$ cat src/rtl/wb_cmd_master.sv
// wb_cmd_master: single-outstanding Wishbone pipelined initiator fed by a valid/ready command port
// Ports:
//   clk_i, rst_n_i            - clock, synchronous active-low reset
//   cmd_valid_i/cmd_ready_o   - command handshake; cmd_we_i/adr_i/sel_i/dat_i carry the command
//   rsp_valid_o/rsp_ready_i   - response handshake; rsp_dat_o/err_o/timeout_o carry the result
//   wb_*                      - Wishbone pipelined-mode master (cyc/stb/we/adr/sel/dat, ack/err/rty/stall)
// Build option: define WB_MASTER_TIMEOUT_EN to add a TIMEOUT-cycle watchdog on REQ/WAIT.
module wb_cmd_master #(
    parameter int ADDR_W  = 4,
    parameter int TIMEOUT = 255
) (
    input  logic              clk_i,
    input  logic              rst_n_i,
    input  logic              cmd_valid_i,
    output logic              cmd_ready_o,
    input  logic              cmd_we_i,
    input  logic [ADDR_W-1:0] cmd_adr_i,
    input  logic [3:0]        cmd_sel_i,
    input  logic [31:0]       cmd_dat_i,
    output logic              rsp_valid_o,
    input  logic              rsp_ready_i,
    output logic [31:0]       rsp_dat_o,
    output logic              rsp_err_o,
    output logic              rsp_timeout_o,
    output logic              wb_cyc_o,
    output logic              wb_stb_o,
    output logic              wb_we_o,
    output logic [ADDR_W-3:0] wb_adr_o,
    output logic [3:0]        wb_sel_o,
    output logic [31:0]       wb_dat_o,
    input  logic [31:0]       wb_dat_i,
    input  logic              wb_ack_i,
    input  logic              wb_err_i,
    input  logic              wb_rty_i,
    input  logic              wb_stall_i
);
    typedef enum logic [1:0] {IDLE, REQ, WAIT, RSP} state_t;

    state_t            state_q, state_d;
    logic              we_q, we_d;
    logic [ADDR_W-3:0] adr_q, adr_d;
    logic [3:0]        sel_q, sel_d;
    logic [31:0]       dat_q, dat_d;
    logic [31:0]       rsp_dat_q, rsp_dat_d;
    logic              rsp_err_q, rsp_err_d;
    logic              active, term, bus_err, expire, done;
    logic              unused_adr;

    assign active  = state_q == REQ || state_q == WAIT;
    assign term    = wb_ack_i | wb_err_i | wb_rty_i;
    assign bus_err = wb_err_i | wb_rty_i;
    // a slave termination and a watchdog expiry both end the bus cycle
    assign done    = active && (term || expire);

    assign unused_adr = ^cmd_adr_i[1:0];

`ifdef WB_MASTER_TIMEOUT_EN
    logic [15:0] cnt_q, cnt_d;
    logic        rsp_to_q, rsp_to_d;

    // expiry fires in the TIMEOUT-th cycle spent in REQ/WAIT
    assign expire = active && ({1'b0, cnt_q} + 17'd1 == 17'(TIMEOUT));

    always_comb begin
        cnt_d    = state_q == IDLE ? 16'd0 : active ? cnt_q + 16'd1 : cnt_q;
        rsp_to_d = done ? !term : rsp_to_q;
    end

    always_ff @(posedge clk_i) begin
        if (!rst_n_i) begin
            cnt_q    <= 16'd0;
            rsp_to_q <= 1'b0;
        end else begin
            cnt_q    <= cnt_d;
            rsp_to_q <= rsp_to_d;
        end
    end

    assign rsp_timeout_o = rsp_to_q;
`else
    logic unused_cfg;

    assign expire        = 1'b0;
    assign rsp_timeout_o = 1'b0;
    assign unused_cfg    = TIMEOUT != 0;
`endif

    always_comb begin
        state_d   = state_q;
        we_d      = we_q;
        adr_d     = adr_q;
        sel_d     = sel_q;
        dat_d     = dat_q;
        rsp_dat_d = rsp_dat_q;
        rsp_err_d = rsp_err_q;
        case (state_q)
            IDLE: begin
                if (cmd_valid_i) begin
                    we_d    = cmd_we_i;
                    adr_d   = cmd_adr_i[ADDR_W-1:2];
                    sel_d   = cmd_sel_i;
                    dat_d   = cmd_dat_i;
                    state_d = REQ;
                end
            end
            // termination beats stall; an unstalled strobe moves on to WAIT
            REQ:     state_d = done ? RSP : wb_stall_i ? REQ : WAIT;
            WAIT:    state_d = done ? RSP : WAIT;
            RSP:     state_d = rsp_ready_i ? IDLE : RSP;
            default: state_d = IDLE;
        endcase
        // err > rty > ack: any error flag discards the data
        if (done) begin
            rsp_dat_d = (wb_ack_i && !bus_err && !we_q) ? wb_dat_i : 32'd0;
            rsp_err_d = bus_err || !term;
        end
    end

    always_ff @(posedge clk_i) begin
        if (!rst_n_i) begin
            state_q   <= IDLE;
            we_q      <= 1'b0;
            adr_q     <= '0;
            sel_q     <= 4'd0;
            dat_q     <= 32'd0;
            rsp_dat_q <= 32'd0;
            rsp_err_q <= 1'b0;
        end else begin
            state_q   <= state_d;
            we_q      <= we_d;
            adr_q     <= adr_d;
            sel_q     <= sel_d;
            dat_q     <= dat_d;
            rsp_dat_q <= rsp_dat_d;
            rsp_err_q <= rsp_err_d;
        end
    end

    assign cmd_ready_o = rst_n_i && state_q == IDLE;
    assign rsp_valid_o = state_q == RSP;
    assign rsp_dat_o   = rsp_dat_q;
    assign rsp_err_o   = rsp_err_q;
    assign wb_cyc_o    = active;
    assign wb_stb_o    = state_q == REQ;
    assign wb_we_o     = we_q;
    assign wb_adr_o    = adr_q;
    assign wb_sel_o    = sel_q;
    assign wb_dat_o    = dat_q;
endmodule

$ cat config.mk
export PLATFORM = ihp-sg13g2
export DESIGN_NAME = wb_cmd_master
export DESIGN_NICKNAME = d
export VERILOG_FILES = /design/src/rtl/wb_cmd_master.sv
export SDC_FILE = /design/constraint.sdc
export NUM_CORES = 1
export LEC_CHECK = 0
export BUFFER_PORTS_ARGS = -buffer_cell sg13g2_buf_2
export CAP_MARGIN = 40
export CORE_ASPECT_RATIO = 1.25
export CORE_MARGIN = 30
export CORE_UTILIZATION = 50
export CTS_BUF_LIST = sg13g2_buf_4 sg13g2_buf_8 sg13g2_buf_16
export DETAILED_ROUTE_END_ITERATION = 8
export PLACE_DENSITY = 0.79
export SYNTH_ARGS = -nofsm -noshare
export SYNTH_HDL_FRONTEND = slang
export SYNTH_SLANG_ARGS = --single-unit
$ cat constraint.sdc
create_clock -name clk_i -period 1.11 [get_ports clk_i]
set_input_delay 0.1665 -clock clk_i [delete_from_list [all_inputs] [get_ports clk_i]]
set_output_delay 0.1665 -clock clk_i [all_outputs]
set_load 0.005 [all_outputs]
$ cat ihp-sg13g2_excerpts/config.mk
# From ihp-sg13g2/config.mk (excerpt)
# The design's config.mk overrides what is set with ?=.
export DONT_USE_CELLS += \
sg13g2_lgcp_1 \
sg13g2_sighold \
sg13g2_slgcp_1 \
sg13g2_dfrbp_2
export CORE_MARGIN ?= 17.5
export PLACE_DENSITY ?= 0.65
export MIN_ROUTING_LAYER    ?= Metal2
export MAX_ROUTING_LAYER    ?= Metal5
$ cat ihp-sg13g2_excerpts/tech.lef
# From ihp-sg13g2/lef/sg13g2_tech.lef (excerpt)
LAYER Metal1
  TYPE ROUTING ;
  DIRECTION HORIZONTAL ;
  PITCH 0.42 ;
  WIDTH 0.16 ;
END Metal1
LAYER Metal2
  TYPE ROUTING ;
  DIRECTION VERTICAL ;
  PITCH 0.48 ;
  WIDTH 0.20 ;
END Metal2
LAYER Metal3
  TYPE ROUTING ;
  DIRECTION HORIZONTAL ;
  PITCH 0.42 ;
  WIDTH 0.20 ;
END Metal3
LAYER Metal4
  TYPE ROUTING ;
  DIRECTION VERTICAL ;
  PITCH 0.48 ;
  WIDTH 0.20 ;
END Metal4
LAYER Metal5
  TYPE ROUTING ;
  DIRECTION HORIZONTAL ;
  PITCH 0.42 ;
  WIDTH 0.20 ;
END Metal5
# From ihp-sg13g2/lef/sg13g2_stdcell.lef (excerpt)
SITE CoreSite
  CLASS CORE ;
  SIZE 0.48 BY 3.78 ;
END CoreSite
$ cat ihp-sg13g2_excerpts/setRC.tcl
# From ihp-sg13g2/setRC.tcl (excerpt)
# Resistance in kohm and capacitance in pF, per um of wire. Final timing uses extracted values instead.
set_layer_rc -layer Metal2 -resistance 2.53519E-03 -capacitance 1.69121E-04
set_layer_rc -layer Metal3 -resistance 1.54329E-03 -capacitance 1.82832E-04
set_layer_rc -layer Metal4 -resistance 6.31424E-04 -capacitance 1.66454E-04
set_layer_rc -layer Metal5 -resistance 6.84051E-04 -capacitance 8.57431E-05
set_wire_rc -signal -resistance 2.07259E-03 -capacitance 1.73072E-04
set_wire_rc -clock -resistance 2.48603E-03 -capacitance 1.44812E-04
$ cat ihp-sg13g2_excerpts/cells.lib
/* Excerpt of the cell library that the flow read, with its values unchanged. It holds, for a
   selection of cell families, the type with the most total area after synthesis of the first run.
   It also covers part of the worst setup path after synthesis of the first run. Delay tables are
   given for some arcs of that path, cut to the rows and columns near its slews and loads. Where
   several tables fit an arc's edges, the slowest sets its delay; tables that set no delay on this
   path are left out. Other cells, attributes and tables are omitted. */
/* ihp-sg13g2/lib/sg13g2_stdcell_typ_1p20V_25C.lib */
library (sg13g2_stdcell_typ_1p20V_25C) {
  delay_model : table_lookup;
  capacitive_load_unit (1,pf);
  leakage_power_unit : "1pW";
  time_unit : "1ns";
  voltage_unit : "1V";
  nom_temperature : 25;
  nom_voltage : 1.2;
  operating_conditions (sg13g2_stdcell_typ_1p20V_25C) {
    process : 1;
    temperature : 25;
    voltage : 1.2;
  }
  lu_table_template (TIMING_DELAY_7x7ds1) {
    variable_1 : input_net_transition;
    variable_2 : total_output_net_capacitance;
  }
  cell (sg13g2_a21oi_1) {
    area : 9.072;
    cell_leakage_power : 114.477;
    pin (Y) {
      direction : "output";
      function : "!((A1*A2)+B1)";
      max_capacitance : 0.3;
    }
    pin (A1) {
      direction : "input";
      capacitance : 0.00301392;
    }
    pin (A2) {
      direction : "input";
      capacitance : 0.00304949;
    }
    pin (B1) {
      direction : "input";
      capacitance : 0.00287829;
    }
  }
  cell (sg13g2_and2_1) {
    area : 9.072;
    cell_leakage_power : 137.61;
    pin (X) {
      direction : "output";
      function : "(A*B)";
      max_capacitance : 0.3;
    }
    pin (A) {
      direction : "input";
      capacitance : 0.00254256;
    }
    pin (B) {
      direction : "input";
      capacitance : 0.00253612;
    }
  }
  cell (sg13g2_dfrbpq_1) {
    area : 48.9888;
    cell_leakage_power : 510.516;
    pin (Q) {
      direction : "output";
      function : "IQ";
      max_capacitance : 0.3;
      timing () {
        related_pin : "CLK";
        timing_sense : non_unate;
        timing_type : rising_edge;
        cell_fall (TIMING_DELAY_7x7ds1) {
          index_1 ("0.0186, 0.0966, 0.174");
          index_2 ("0.001, 0.0234");
          values ( \
            "0.154285, 0.209118", \
            "0.191894, 0.246853", \
            "0.217177, 0.272107" \
          );
        }
      }
    }
    pin (CLK) {
      direction : "input";
      capacitance : 0.00276968;
    }
    pin (D) {
      direction : "input";
      capacitance : 0.00141962;
    }
    pin (RESET_B) {
      direction : "input";
      capacitance : 0.00508666;
    }
    ff (IQ,IQN) {
      clear : "RESET_B'";
      clocked_on : "CLK";
      next_state : "D";
    }
  }
  cell (sg13g2_inv_4) {
    area : 10.8864;
    pin (Y) {
      direction : "output";
      function : "!(A)";
      max_capacitance : 1.2;
      timing () {
        related_pin : "A";
        timing_sense : negative_unate;
        timing_type : combinational;
        cell_rise (TIMING_DELAY_7x7ds1) {
          index_1 ("0.0186, 0.0966");
          index_2 ("0.001, 0.0936");
          values ( \
            "0.01671, 0.0844096", \
            "0.031066, 0.126824" \
          );
        }
      }
    }
    pin (A) {
      direction : "input";
      capacitance : 0.0112211;
    }
  }
  cell (sg13g2_nand3_1) {
    area : 9.072;
    cell_leakage_power : 87.1848;
    pin (Y) {
      direction : "output";
      function : "!(A*B*C)";
      max_capacitance : 0.3;
    }
    pin (A) {
      direction : "input";
      capacitance : 0.00287977;
    }
    pin (B) {
      direction : "input";
      capacitance : 0.00300949;
    }
    pin (C) {
      direction : "input";
      capacitance : 0.00297917;
    }
  }
  cell (sg13g2_nand4_1) {
    area : 10.8864;
    pin (Y) {
      direction : "output";
      function : "!(A*B*C*D)";
      max_capacitance : 0.3;
      timing () {
        related_pin : "B";
        timing_sense : negative_unate;
        timing_type : combinational;
        cell_fall (TIMING_DELAY_7x7ds1) {
          index_1 ("0.0186, 0.0966");
          index_2 ("0.001, 0.0234");
          values ( \
            "0.0712232, 0.249198", \
            "0.0971045, 0.281225" \
          );
        }
      }
    }
    pin (A) {
      direction : "input";
      capacitance : 0.00287103;
    }
    pin (B) {
      direction : "input";
      capacitance : 0.00301034;
    }
    pin (C) {
      direction : "input";
      capacitance : 0.00302907;
    }
    pin (D) {
      direction : "input";
      capacitance : 0.00299934;
    }
  }
  cell (sg13g2_o21ai_1) {
    area : 9.072;
    cell_leakage_power : 126.64;
    pin (Y) {
      direction : "output";
      function : "!((A1+A2)*B1)";
      max_capacitance : 0.3;
    }
    pin (A1) {
      direction : "input";
      capacitance : 0.00337155;
    }
    pin (A2) {
      direction : "input";
      capacitance : 0.0033406;
    }
    pin (B1) {
      direction : "input";
      capacitance : 0.00320963;
    }
  }
  cell (sg13g2_xnor2_1) {
    area : 14.5152;
    pin (Y) {
      direction : "output";
      function : "!(A^B)";
      max_capacitance : 0.3;
      timing () {
        related_pin : "A";
        timing_sense : positive_unate;
        timing_type : combinational;
        when : "B";
        cell_fall (TIMING_DELAY_7x7ds1) {
          index_1 ("0.0186, 0.0966");
          index_2 ("0.001, 0.0234");
          values ( \
            "0.071193, 0.16795", \
            "0.106734, 0.203694" \
          );
        }
      }
    }
    pin (A) {
      direction : "input";
      capacitance : 0.00562179;
    }
    pin (B) {
      direction : "input";
      capacitance : 0.00508831;
    }
  }
}
* The excerpt's cells in the synthesized netlist of the first run
** Instances and area
- dfrbpq_1 :: count 74, area of all instances 3625.2 um^2
- o21ai_1 :: count 107, area of all instances 970.7 um^2
- a21oi_1 :: count 40, area of all instances 362.9 um^2
- nand3_1 :: count 40, area of all instances 362.9 um^2
- and2_1 :: count 34, area of all instances 308.4 um^2
- xnor2_1 :: count 1, area of all instances 14.5 um^2
- inv_4 :: count 1, area of all instances 10.9 um^2
- nand4_1 :: count 1, area of all instances 10.9 um^2
- types not in the excerpt (15) :: count 92, area of all instances 729.4 um^2
- all cells :: count 390, area of all instances 6395.8 um^2

* Cell delays on the worst setup path before layout of the first run
No wires, ideal clock.
** Launch
- Path kind :: reg2reg
- Clock arrival at the launching flip-flop :: 0.0000 ns
** Arcs
- dfrbpq_1 :: arc CLK -> Q, edge in and out rise -> fall, slew at the input 0.0000 ns, fanout 1, output load 0.0084 pF, arc delay 0.1635 ns
- buf_8 :: arc A -> X, edge in and out fall -> fall, slew at the input 0.0358 ns, fanout 9, output load 0.0273 pF, arc delay 0.0805 ns
- xnor2_1 :: arc A -> Y, edge in and out fall -> fall, slew at the input 0.0263 ns, fanout 1, output load 0.0036 pF, arc delay 0.0857 ns
- buf_4 :: arc A -> X, edge in and out fall -> fall, slew at the input 0.0430 ns, fanout 8, output load 0.0299 pF, arc delay 0.0943 ns
- inv_4 :: arc A -> Y, edge in and out fall -> rise, slew at the input 0.0381 ns, fanout 2, output load 0.0081 pF, arc delay 0.0260 ns
- nand4_1 :: arc B -> Y, edge in and out rise -> fall, slew at the input 0.0196 ns, fanout 1, output load 0.0036 pF, arc delay 0.0918 ns
- buf_4 :: arc A -> X, edge in and out fall -> fall, slew at the input 0.0801 ns, fanout 5, output load 0.0316 pF, arc delay 0.1134 ns
- buf_8 :: arc A -> X, edge in and out fall -> fall, slew at the input 0.0403 ns, fanout 10, output load 0.0315 pF, arc delay 0.0842 ns
- o21ai_1 :: arc A2 -> Y, edge in and out fall -> rise, slew at the input 0.0280 ns, fanout 1, output load 0.0014 pF, arc delay 0.0649 ns
** End of the path
- Arrival :: 0.8043 ns
- Data required time :: 0.9837 ns
- Slack :: 0.1794 ns

==> impl_metrics.json, run 1 <==
{
  "synthCells": 390,
  "viasPerCell": 5.594,
  "worstPathMaxFanout": 3,
  "max_freq_mhz": 759.8,
  "status": "finished, violations left",
  "crit_type": "flip-flop to primary output",
  "wirelength_um": 22570,
  "drc": 0,
  "cts_sinks": 74,
  "fin_skew_ns": 0.004545,
  "fin_crit_sh_pct": 118.6,
  "worstReg2RegEnd": "wb_dat_o[11]",
  "drtPass1Iterations": 5,
  "gp_congestion": 0.5823,
  "cts_tree": "built",
  "core_area_mm2": 0.01257,
  "synth_area_leaders": "dfrbpq_1 (57%), o21ai_1 (15%), a21oi_1 (5.7%)",
  "maxSlewHeadroom_pct": 87.06,
  "drt_iter0_markers": 367,
  "layout.filler_cells": 379,
  "grt_max_degree": 17,
  "critPathMaxStageDelay_ns": 0.19,
  "diodes": 0,
  "use_metal3_pct": 13.35,
  "finalSetupViolCount": 19,
  "io_pins": 158,
  "dieWidth_um": 161.2,
  "cp.arrival_ns": 1.15,
  "critical_path_required_ns": 0.94,
  "synthToLayoutAreaGrowth_pct": 72.11,
  "ctsRootBufferMaster": "buf_4",
  "final_area_mm2": 0.01101,
  "worst_slew_pin_slew_ns": 0.3245,
  "r2r-start": "state_q[0]",
  "ys_ff_latch": 74,
  "row_count": 33,
  "synth_top_area_share_pct": 56.68,
  "ant_nets": 0,
  "clock_latency_ns": 0.45,
  "wl_per_cell_um": 29.35,
  "fin_util_pct": 87.55,
  "path_clk_slew_ns": 0.03,
  "metal2_usage_pct": 25.42,
  "grt.total_usage_pct": 9.491,
  "dieArea_mm2": 0.03005,
  "place_area_mm2": 0.008575,
  "dp_slack_ns": -0.05171,
  "rsz0062_at_grt": "true",
  "hold_end": "rsp_err_o",
  "drive_above_1_share_pct": 28.48,
  "die_h_um": 186.5,
  "cellLeakagePower_nw": 221.3,
  "worst_setup_path_end_kind": "primary output",
  "htree_levels": 4,
  "grt.busiest_layer": "Metal2",
  "synth.most_common_cell": "o21ai_1",
  "hpwl_um": 14130,
  "final-hold-violation-count": 0,
  "reg2reg_depth": 7,
  "cts_made_buffers": 17,
  "synth_flop_cell": "dfrbpq_1",
  "slew_viol_final": 0,
  "violations": "max-fanout violations, negative setup slack",
  "peakVddDrop_v": 0.01092,
  "dr_total_vias": 4302,
  "clk_path_buf_depth": 2,
  "syn_area_mm2": 0.006396,
  "setup_ws_ns": -0.2061,
  "path_buf_inv": 4,
  "crit_chain": "buf_8, or2_1, buf_8, buf_8, nor2_2, buf_2",
  "start_util_pct": 50.87,
  "grt_use_metal4_pct": 0.8437,
  "cpMaxStageDelayCell": "dfrbpq_2",
  "grt_pass1_wl_um": 30840,
  "post-route-min-period_ns": 1.316,
  "synth.distinct_cells": 23,
  "synthTopCellsByCount": "o21ai_1 (107), dfrbpq_1 (74), a21oi_1 (40), nand3_1 (40), inv_1 (36)",
  "synth_top_cell_by_area": "dfrbpq_1",
  "grt_pass1_vias": 4101,
  "grt_antenna_before_repair": 0,
  "grt_overflow_total": 0,
  "holdPathStages": 4,
  "start_kind": "flip-flop",
  "port-buffer-count": 154,
  "final_nets": 846,
  "hold_path.startpoint": "wb_err_i",
  "synth.avg_cell_area_um2": 16.40,
  "taps": 0,
  "drv_cap": 0,
  "r2r_slack_ns": -0.04,
  "ys_warn_count": 1,
  "ys_seq_area_share_pct": 56.68,
  "hp-class": "input pin to flip-flop",
  "p_per_area_mw_per_mm2": 769.2,
  "fanout_violations": 1,
  "cpLargestDelayFamily": "buffers and inverters",
  "worst_path_most_repeated_cell": "buf_8"
}
-- placed cells by master (no fill, tap or decap), types with 6 or more instances in the layout --
cell type	instances
nand3_1	40
dlygate4sd3_1	79
o21ai_1	107
a21oi_1	40
buf_2	172
buf_1	50
buf_16	16
inv_1	42
buf_4	6
tiehi	74
dfrbpq_1	72
and2_1	34
buf_8	17
-- how the worst max path moves through the flow --
stage | start | to | slack (ns) | depth (start not counted)
floorplan | state_q[1] | rsp_dat_o[10] | 0.18 | 8
global placement | rst_n_i | rsp_dat_o[7] | 0.09 | 6
detailed placement | state_q[1] | wb_dat_o[28] | -0.05 | 8
CTS | state_q[0] | cmd_ready_o | -0.21 | 6
global route | state_q[1] | cmd_ready_o | -0.25 | 6
finish | state_q[0] | cmd_ready_o | -0.21 | 6
-- kinds of logic after synthesis --
kind of cell | synth area share, %
other | 0.2270
flip-flops | 56.68
AND/OR/NAND/NOR | 12.31
AO/OA/AOI/OAI | 21.08
XOR/XNOR | 0.2270
buffers and inverters | 9.475
-- per-stage QoR --
stage | instances | hold WS, ns | power [mW] | TNS, ns
2_1_floorplan | 463 | 0.2738 | 4.393 | 0
3_3_place_gp | 646 | 0.2896 | 4.881 | 0
3_5_place_dp | 648 | 0.2960 | 4.913 | -0.1395
4_1_cts | 760 | 0.04093 | 8.281 | -0.4618
5_1_grt | 769 | 0.05281 | 8.722 | -3.004
6_report | 769 | 0.06366 | 8.467 | -0.6975
-- final cells by class --
| class | count | area (um^2) | area share, % |
|---|---|---|---|
| Multi-Input combinational cell | 236 | 2161 | 19.63 |
| Timing Repair Buffer | 323 | 3687 | 33.49 |
| Sequential cell | 74 | 3629 | 32.97 |
| Clock buffer | 17 | 740.3 | 6.725 |
| Tie cell | 75 | 544.3 | 4.945 |
| Inverter | 38 | 214.1 | 1.945 |
| Clock inverter | 6 | 32.66 | 0.2967 |
-- report_power, final --
group	internal (mW)	switching, mW	total [mW]
Clock	2.21	0.917	3.13
Sequential	3.83	0.0607	3.89
Combinational	0.766	0.680	1.45
-- metal layers --
metal / share of wire [%] / wire length [um]
Metal2: 54 / 12280
Metal3: 39 / 8714
Metal4: 7.0 / 1571
Metal5: 0.0089 / 2
-- sequential cells by signal, summed over array words and instances, names as in the netlist --
signal,flops
state_q,2
wb_adr_o,2
rsp_dat_o,32
wb_dat_o,32
wb_we_o,1
wb_sel_o,4
rsp_err_o,1
-- worst reg2reg max path, stage by stage (launching register included) --
cell      delay (ns)
dfrbpq_2        0.19
buf_8           0.08
or2_1           0.13
buf_8           0.09
buf_1           0.15
buf_1           0.14
o21ai_1         0.15
a21oi_1         0.10
-- timing repair --
action	in CTS	in global routing
pin swaps	1	12
hold buffers	79	0
hold endpoints to repair	74	0
setup buffers	10	14
setup endpoints to repair	8	50
resized for setup	16	26
Power figures use the tool's default switching activity.
==> run 2, diff against run 1 <==
Settings changed: GPL_TIMING_DRIVEN set to 0, TNS_END_PERCENT set to 20.
==> run 2 against run 1 <==
The flow still finishes with violations (max-fanout violations, negative setup slack). Flip-flop and latch count stayed put. Clock-buffer cell count is the same. Setup slack better by 0.056 ns. Clock power is essentially flat. Global-route usage is 0.30 points higher. Clock skew increased by 0.00091 ns. Utilization shrank 2.1 points. Register-to-register slack worse by 0.07 ns. Largest power group unchanged.
==> impl_metrics.json, run 2 (same netlist as run 1, synthesis figures left out) <==
{
  "status": "finished, violations left",
  "violations": "max-fanout violations, negative setup slack",
  "maxSlewHeadroom_pct": 86.92,
  "metal2_usage_pct": 26.94,
  "hp-class": "input pin to flip-flop",
  "rsz0062_at_grt": "true",
  "total_power_mw": 8.269,
  "layout.filler_cells": 411,
  "hpwl_um": 14950,
  "die_h_um": 186.5,
  "max_freq_mhz": 793.9,
  "final_cell_mix": "buf_2 (161), o21ai_1 (107), dlygate4sd3_1 (74), tiehi (74), dfrbpq_1 (73)",
  "wirelength_um": 21540,
  "start_util_pct": 50.87,
  "multi_input_area_mm2": 0.002159,
  "worst_setup_path_end_kind": "primary output",
  "io_pins": 158,
  "critical_path_required_ns": 0.94,
  "final-hold-violation-count": 0,
  "setup_tns_ns": -1.512,
  "drive_above_1_share_pct": 26.69,
  "fin_crit_sh_pct": 113.5,
  "drt_iter0_markers": 283,
  "clk_path_buf_depth": 2,
  "gp_congestion": 0.5930,
  "dieWidth_um": 161.2,
  "start_kind": "flip-flop",
  "grt_use_metal4_pct": 0.2148,
  "drtPass1Iterations": 4,
  "grt_pass1_vias": 4174,
  "port-buffer-count": 152,
  "finalSetupViolCount": 35,
  "cellLeakagePower_nw": 229.3,
  "crit_type": "flip-flop to primary output",
  "grt_overflow_total": 0,
  "drc": 0,
  "row_count": 33,
  "path_clk_slew_ns": 0.03,
  "synthToLayoutAreaGrowth_pct": 67.91,
  "fanout_violations": 1,
  "p_per_area_mw_per_mm2": 769.9,
  "fin_skew_ns": 0.005457,
  "diodes": 0,
  "peakVddDrop_v": 0.006998,
  "grt_pass1_wl_um": 31820,
  "cts_made_buffers": 17,
  "grt_antenna_before_repair": 0,
  "cts_tree": "built",
  "use_metal3_pct": 13.72,
  "cts_sinks": 74,
  "slew_viol_final": 0,
  "setup_ws_ns": -0.1497,
  "seq_area_mm2": 0.003627,
  "worstPathMaxFanout": 4,
  "clock_latency_ns": 0.46,
  "ctsRootBufferMaster": "buf_4",
  "post-route-min-period_ns": 1.260,
  "dieArea_mm2": 0.03005,
  "core_area_mm2": 0.01257,
  "drv_cap": 0,
  "wl_per_cell_um": 28.60,
  "grt_max_degree": 17,
  "final_nets": 830,
  "ant_nets": 0,
  "htree_levels": 4,
  "cp.arrival_ns": 1.09,
  "viasPerCell": 5.481,
  "grt.busiest_layer": "Metal2",
  "final_common_cell": "buf_2",
  "taps": 0,
  "grt.total_usage_pct": 9.789,
  "dr_total_vias": 4127,
  "worst_slew_pin_slew_ns": 0.3279
}
==> run 2: cell count changes in the layout (fill, tap and decap cells not counted), sizes merged <==
cell / previous run / this run
buf: 261 / 250
dlygate4sd3: 79 / 74
==> run 2: final timing paths <==
| kind | from | endpoint | slack (ns) | depth (start not counted) |
|---|---|---|---|---|
| min reg2reg | wb_dat_o[4] | wb_dat_o[4] | 0.31 | 2 |
| min | wb_ack_i | rsp_err_o | 0.01 | 4 |
| max | state_q[0] | wb_cyc_o | -0.15 | 6 |
| max reg2reg | state_q[0] | wb_dat_o[8] | -0.11 | 8 |
==> run 2: report_power, final <==
| group | internal (mW) | switching (mW) |
|---|---|---|
| clock network | 2.22 | 0.900 |
| registers | 3.83 | 0.0605 |
| logic | 0.625 | 0.640 |
==> run 2: final cells by class <==
class	instances	area share, %
multi-input combinational	236	20.10
sequential	74	33.77
buffer	38	3.396
clock inverter	6	0.3041
tie	75	5.068
inverter	38	2.010
clock buffer	17	6.893
timing repair buffer	269	28.45
==> run 2: metal layers <==
layer | up-vias | wire length (um)
Metal1 | 2028 | -
Metal2 | 1932 | 11890
Metal3 | 167 | 8666
Metal4 | 0 | 983
Metal5 | - | 0
==> run 2: worst max-delay path: stages, from the launching register on <==
cell      delay, ns
dfrbpq_1       0.19
buf_8          0.08
buf_8          0.06
xnor2_1        0.09
buf_4          0.12
inv_4          0.03
buf_8          0.07
==> run 2: per-stage QoR <==
step	utilization, %	setup WS [ns]	area, um^2	hold slack [ns]	std cells
global route	85.41	-0.2127	10740	0.005886	753
finish	85.41	-0.1497	10740	0.01210	753
global placement	66.05	0.05029	8305	0.2933	615
detailed placement	68.01	-0.3664	8551	0.2972	649
CTS	85.02	-0.2015	10690	0.001623	751
floorplan	-	0.1794	6926	0.2738	463
==> run 2: what timing repair did <==
item	in CTS	in global routing
pin swaps	4	3
setup buffers	7	4
endpoints found under the hold margin	73	0
hold buffers	74	0
resized for setup	28	10
endpoints found under the setup margin	71	52
==> run 3, diff against run 2 <==
Settings changed: CORE_MARGIN 30 to unset.
==> run 3 against run 2 <==
The flow still finishes with violations (max-fanout violations, negative setup slack). Via count rose by 5.6%. Global-route usage rose by 2.9 points. Setup slack improved by 0.053 ns. Clock power barely moved. Non-clock buffer count rose by 10. Maximum frequency rose by 4.4%. Cell count rose by 1.3%. Worst hold slack improved by 0.021 ns. Clock-buffer cell count did not move. Sequential share of layout area fell by 0.50 points. Register-to-register slack improved by 0.07 ns. Largest power group unchanged.
==> impl_metrics.json, run 3 (same netlist as run 1, synthesis figures left out) <==
{
  "port-buffer-count": 152,
  "place_inst": 649,
  "core_area_mm2": 0.01257,
  "clk_path_buf_depth": 2,
  "maxSlewHeadroom_pct": 87.00,
  "cellLeakagePower_nw": 219.2,
  "dp_slack_ns": -0.3993,
  "whs_ns": 0.03337,
  "start_kind": "flip-flop",
  "post-route-min-period_ns": 1.207,
  "synthToLayoutAreaGrowth_pct": 70.53,
  "worst_setup_path_end_kind": "primary output",
  "grt_pass1_wl_um": 30430,
  "crit_chain": "buf_1, xnor2_1, buf_4, inv_4, buf_8",
  "final_nets": 840,
  "cts_made_buffers": 17,
  "final_area_mm2": 0.01091,
  "final_common_cell": "buf_2",
  "peakVddDrop_v": 0.01241,
  "critPathMaxStageDelay_ns": 0.20,
  "ctsRootBufferMaster": "buf_4",
  "wirelength_um": 21340,
  "critical_path_required_ns": 0.94,
  "p_per_area_mw_per_mm2": 771.3,
  "taps": 0,
  "max_freq_mhz": 828.8,
  "violations": "max-fanout violations, negative setup slack",
  "hp-class": "input pin to flip-flop",
  "grt_use_metal4_pct": 1.176,
  "cp.arrival_ns": 1.04,
  "drv_cap": 0,
  "fin_skew_ns": 0.004329,
  "htree_levels": 4,
  "use_metal3_pct": 15.81,
  "setup_ws_ns": -0.09664,
  "cts_tree": "built",
  "drtPass1Iterations": 4,
  "ant_nets": 0,
  "final_cell_mix": "buf_2 (163), o21ai_1 (107), dlygate4sd3_1 (77)",
  "dr_total_vias": 4358,
  "fin_crit_sh_pct": 108.7,
  "fin_util_pct": 86.74,
  "cpMaxStageDelayCell": "dfrbpq_2",
  "cts_sinks": 74,
  "grt_pass1_vias": 4104,
  "dieArea_mm2": 0.02198,
  "r2r_slack_ns": -0.04,
  "grt_overflow_total": 0,
  "path_clk_slew_ns": 0.03,
  "total_power_mw": 8.412,
  "dieWidth_um": 136.2,
  "start_util_pct": 50.87,
  "gp_congestion": 0.5867,
  "layout.filler_cells": 419,
  "clock_latency_ns": 0.45,
  "die_h_um": 161.5,
  "wl_per_cell_um": 27.97,
  "drive_above_1_share_pct": 27.26,
  "worst_slew_pin_slew_ns": 0.3261,
  "status": "finished, violations left",
  "io_pins": 158,
  "hpwl_um": 13100,
  "rsz0062_at_grt": "true",
  "crit_type": "flip-flop to primary output",
  "drt_iter0_markers": 396,
  "slew_viol_final": 0,
  "metal2_usage_pct": 35.96,
  "multi_input_area_mm2": 0.002157,
  "grt_max_degree": 17,
  "worstPathMaxFanout": 4,
  "drc": 0,
  "diodes": 0,
  "place_area_mm2": 0.008551,
  "seq_area_mm2": 0.003629,
  "fanout_violations": 1,
  "grt.busiest_layer": "Metal2",
  "grt_antenna_before_repair": 0,
  "row_count": 33,
  "finalSetupViolCount": 14,
  "setup_tns_ns": -0.3756,
  "viasPerCell": 5.712,
  "layout.cells.non_filler": 763,
  "grt.total_usage_pct": 12.70,
  "final-hold-violation-count": 0
}
==> run 3: cell types whose count changed in the layout (fill, tap and decap cells not counted), sizes merged <==
cell and change:
buf +7, dlygate4sd3 +3
==> run 3: area by class of cell <==
class	instances	share of cell area, %
clock inverters	6	0.2994
repair buffers	281	29.51
plain buffers	36	3.360
inverters	38	1.996
clock buffers	17	6.788
multi-input cells	236	19.78
tie cells	75	4.991
flip-flops and latches	74	33.27
==> run 3: routing by layer <==
metal	part of all wire, %	vias to the layer above	routed length, um
Metal3	35	315	7560
Metal2	56	1998	11890
Metal5	0.033	-	7
Metal1	-	2041	-
Metal4	8.8	4	1887
==> run 3: worst max-delay path: cells and delay by family, from the launching register on <==
kind                   cells  cell delay [ns]
XOR/XNOR                   1             0.09
flip-flops                 1             0.20
buffers and inverters      4             0.30
==> run 3: worst paths after layout <==
kind                                    from            to  depth (start not counted)
worst max register to register    state_q[1]  rsp_dat_o[5]                          9
worst min register to register  wb_dat_o[20]  wb_dat_o[20]                          2
worst max-delay path              state_q[1]      wb_cyc_o                          5
worst min-delay path                wb_err_i  rsp_dat_o[0]                          4
==> run 3: power breakdown <==
part / total, mW / internal (mW) / switching, mW
Clock: 3.13 / 2.21 / 0.916
Combinational: 1.39 / 0.714 / 0.673
Sequential: 3.89 / 3.83 / 0.0657
Total: 8.41 / 6.76 / 1.65
==> run 3: what timing repair did <==
action / in CTS / in global routing
gates resized for setup: 26 / 30
hold buffers: 75 / 2
pin swaps: 4 / 6
setup buffers: 10 / 10
endpoints found under the setup margin: 68 / 54
endpoints found under the hold margin: 74 / 1
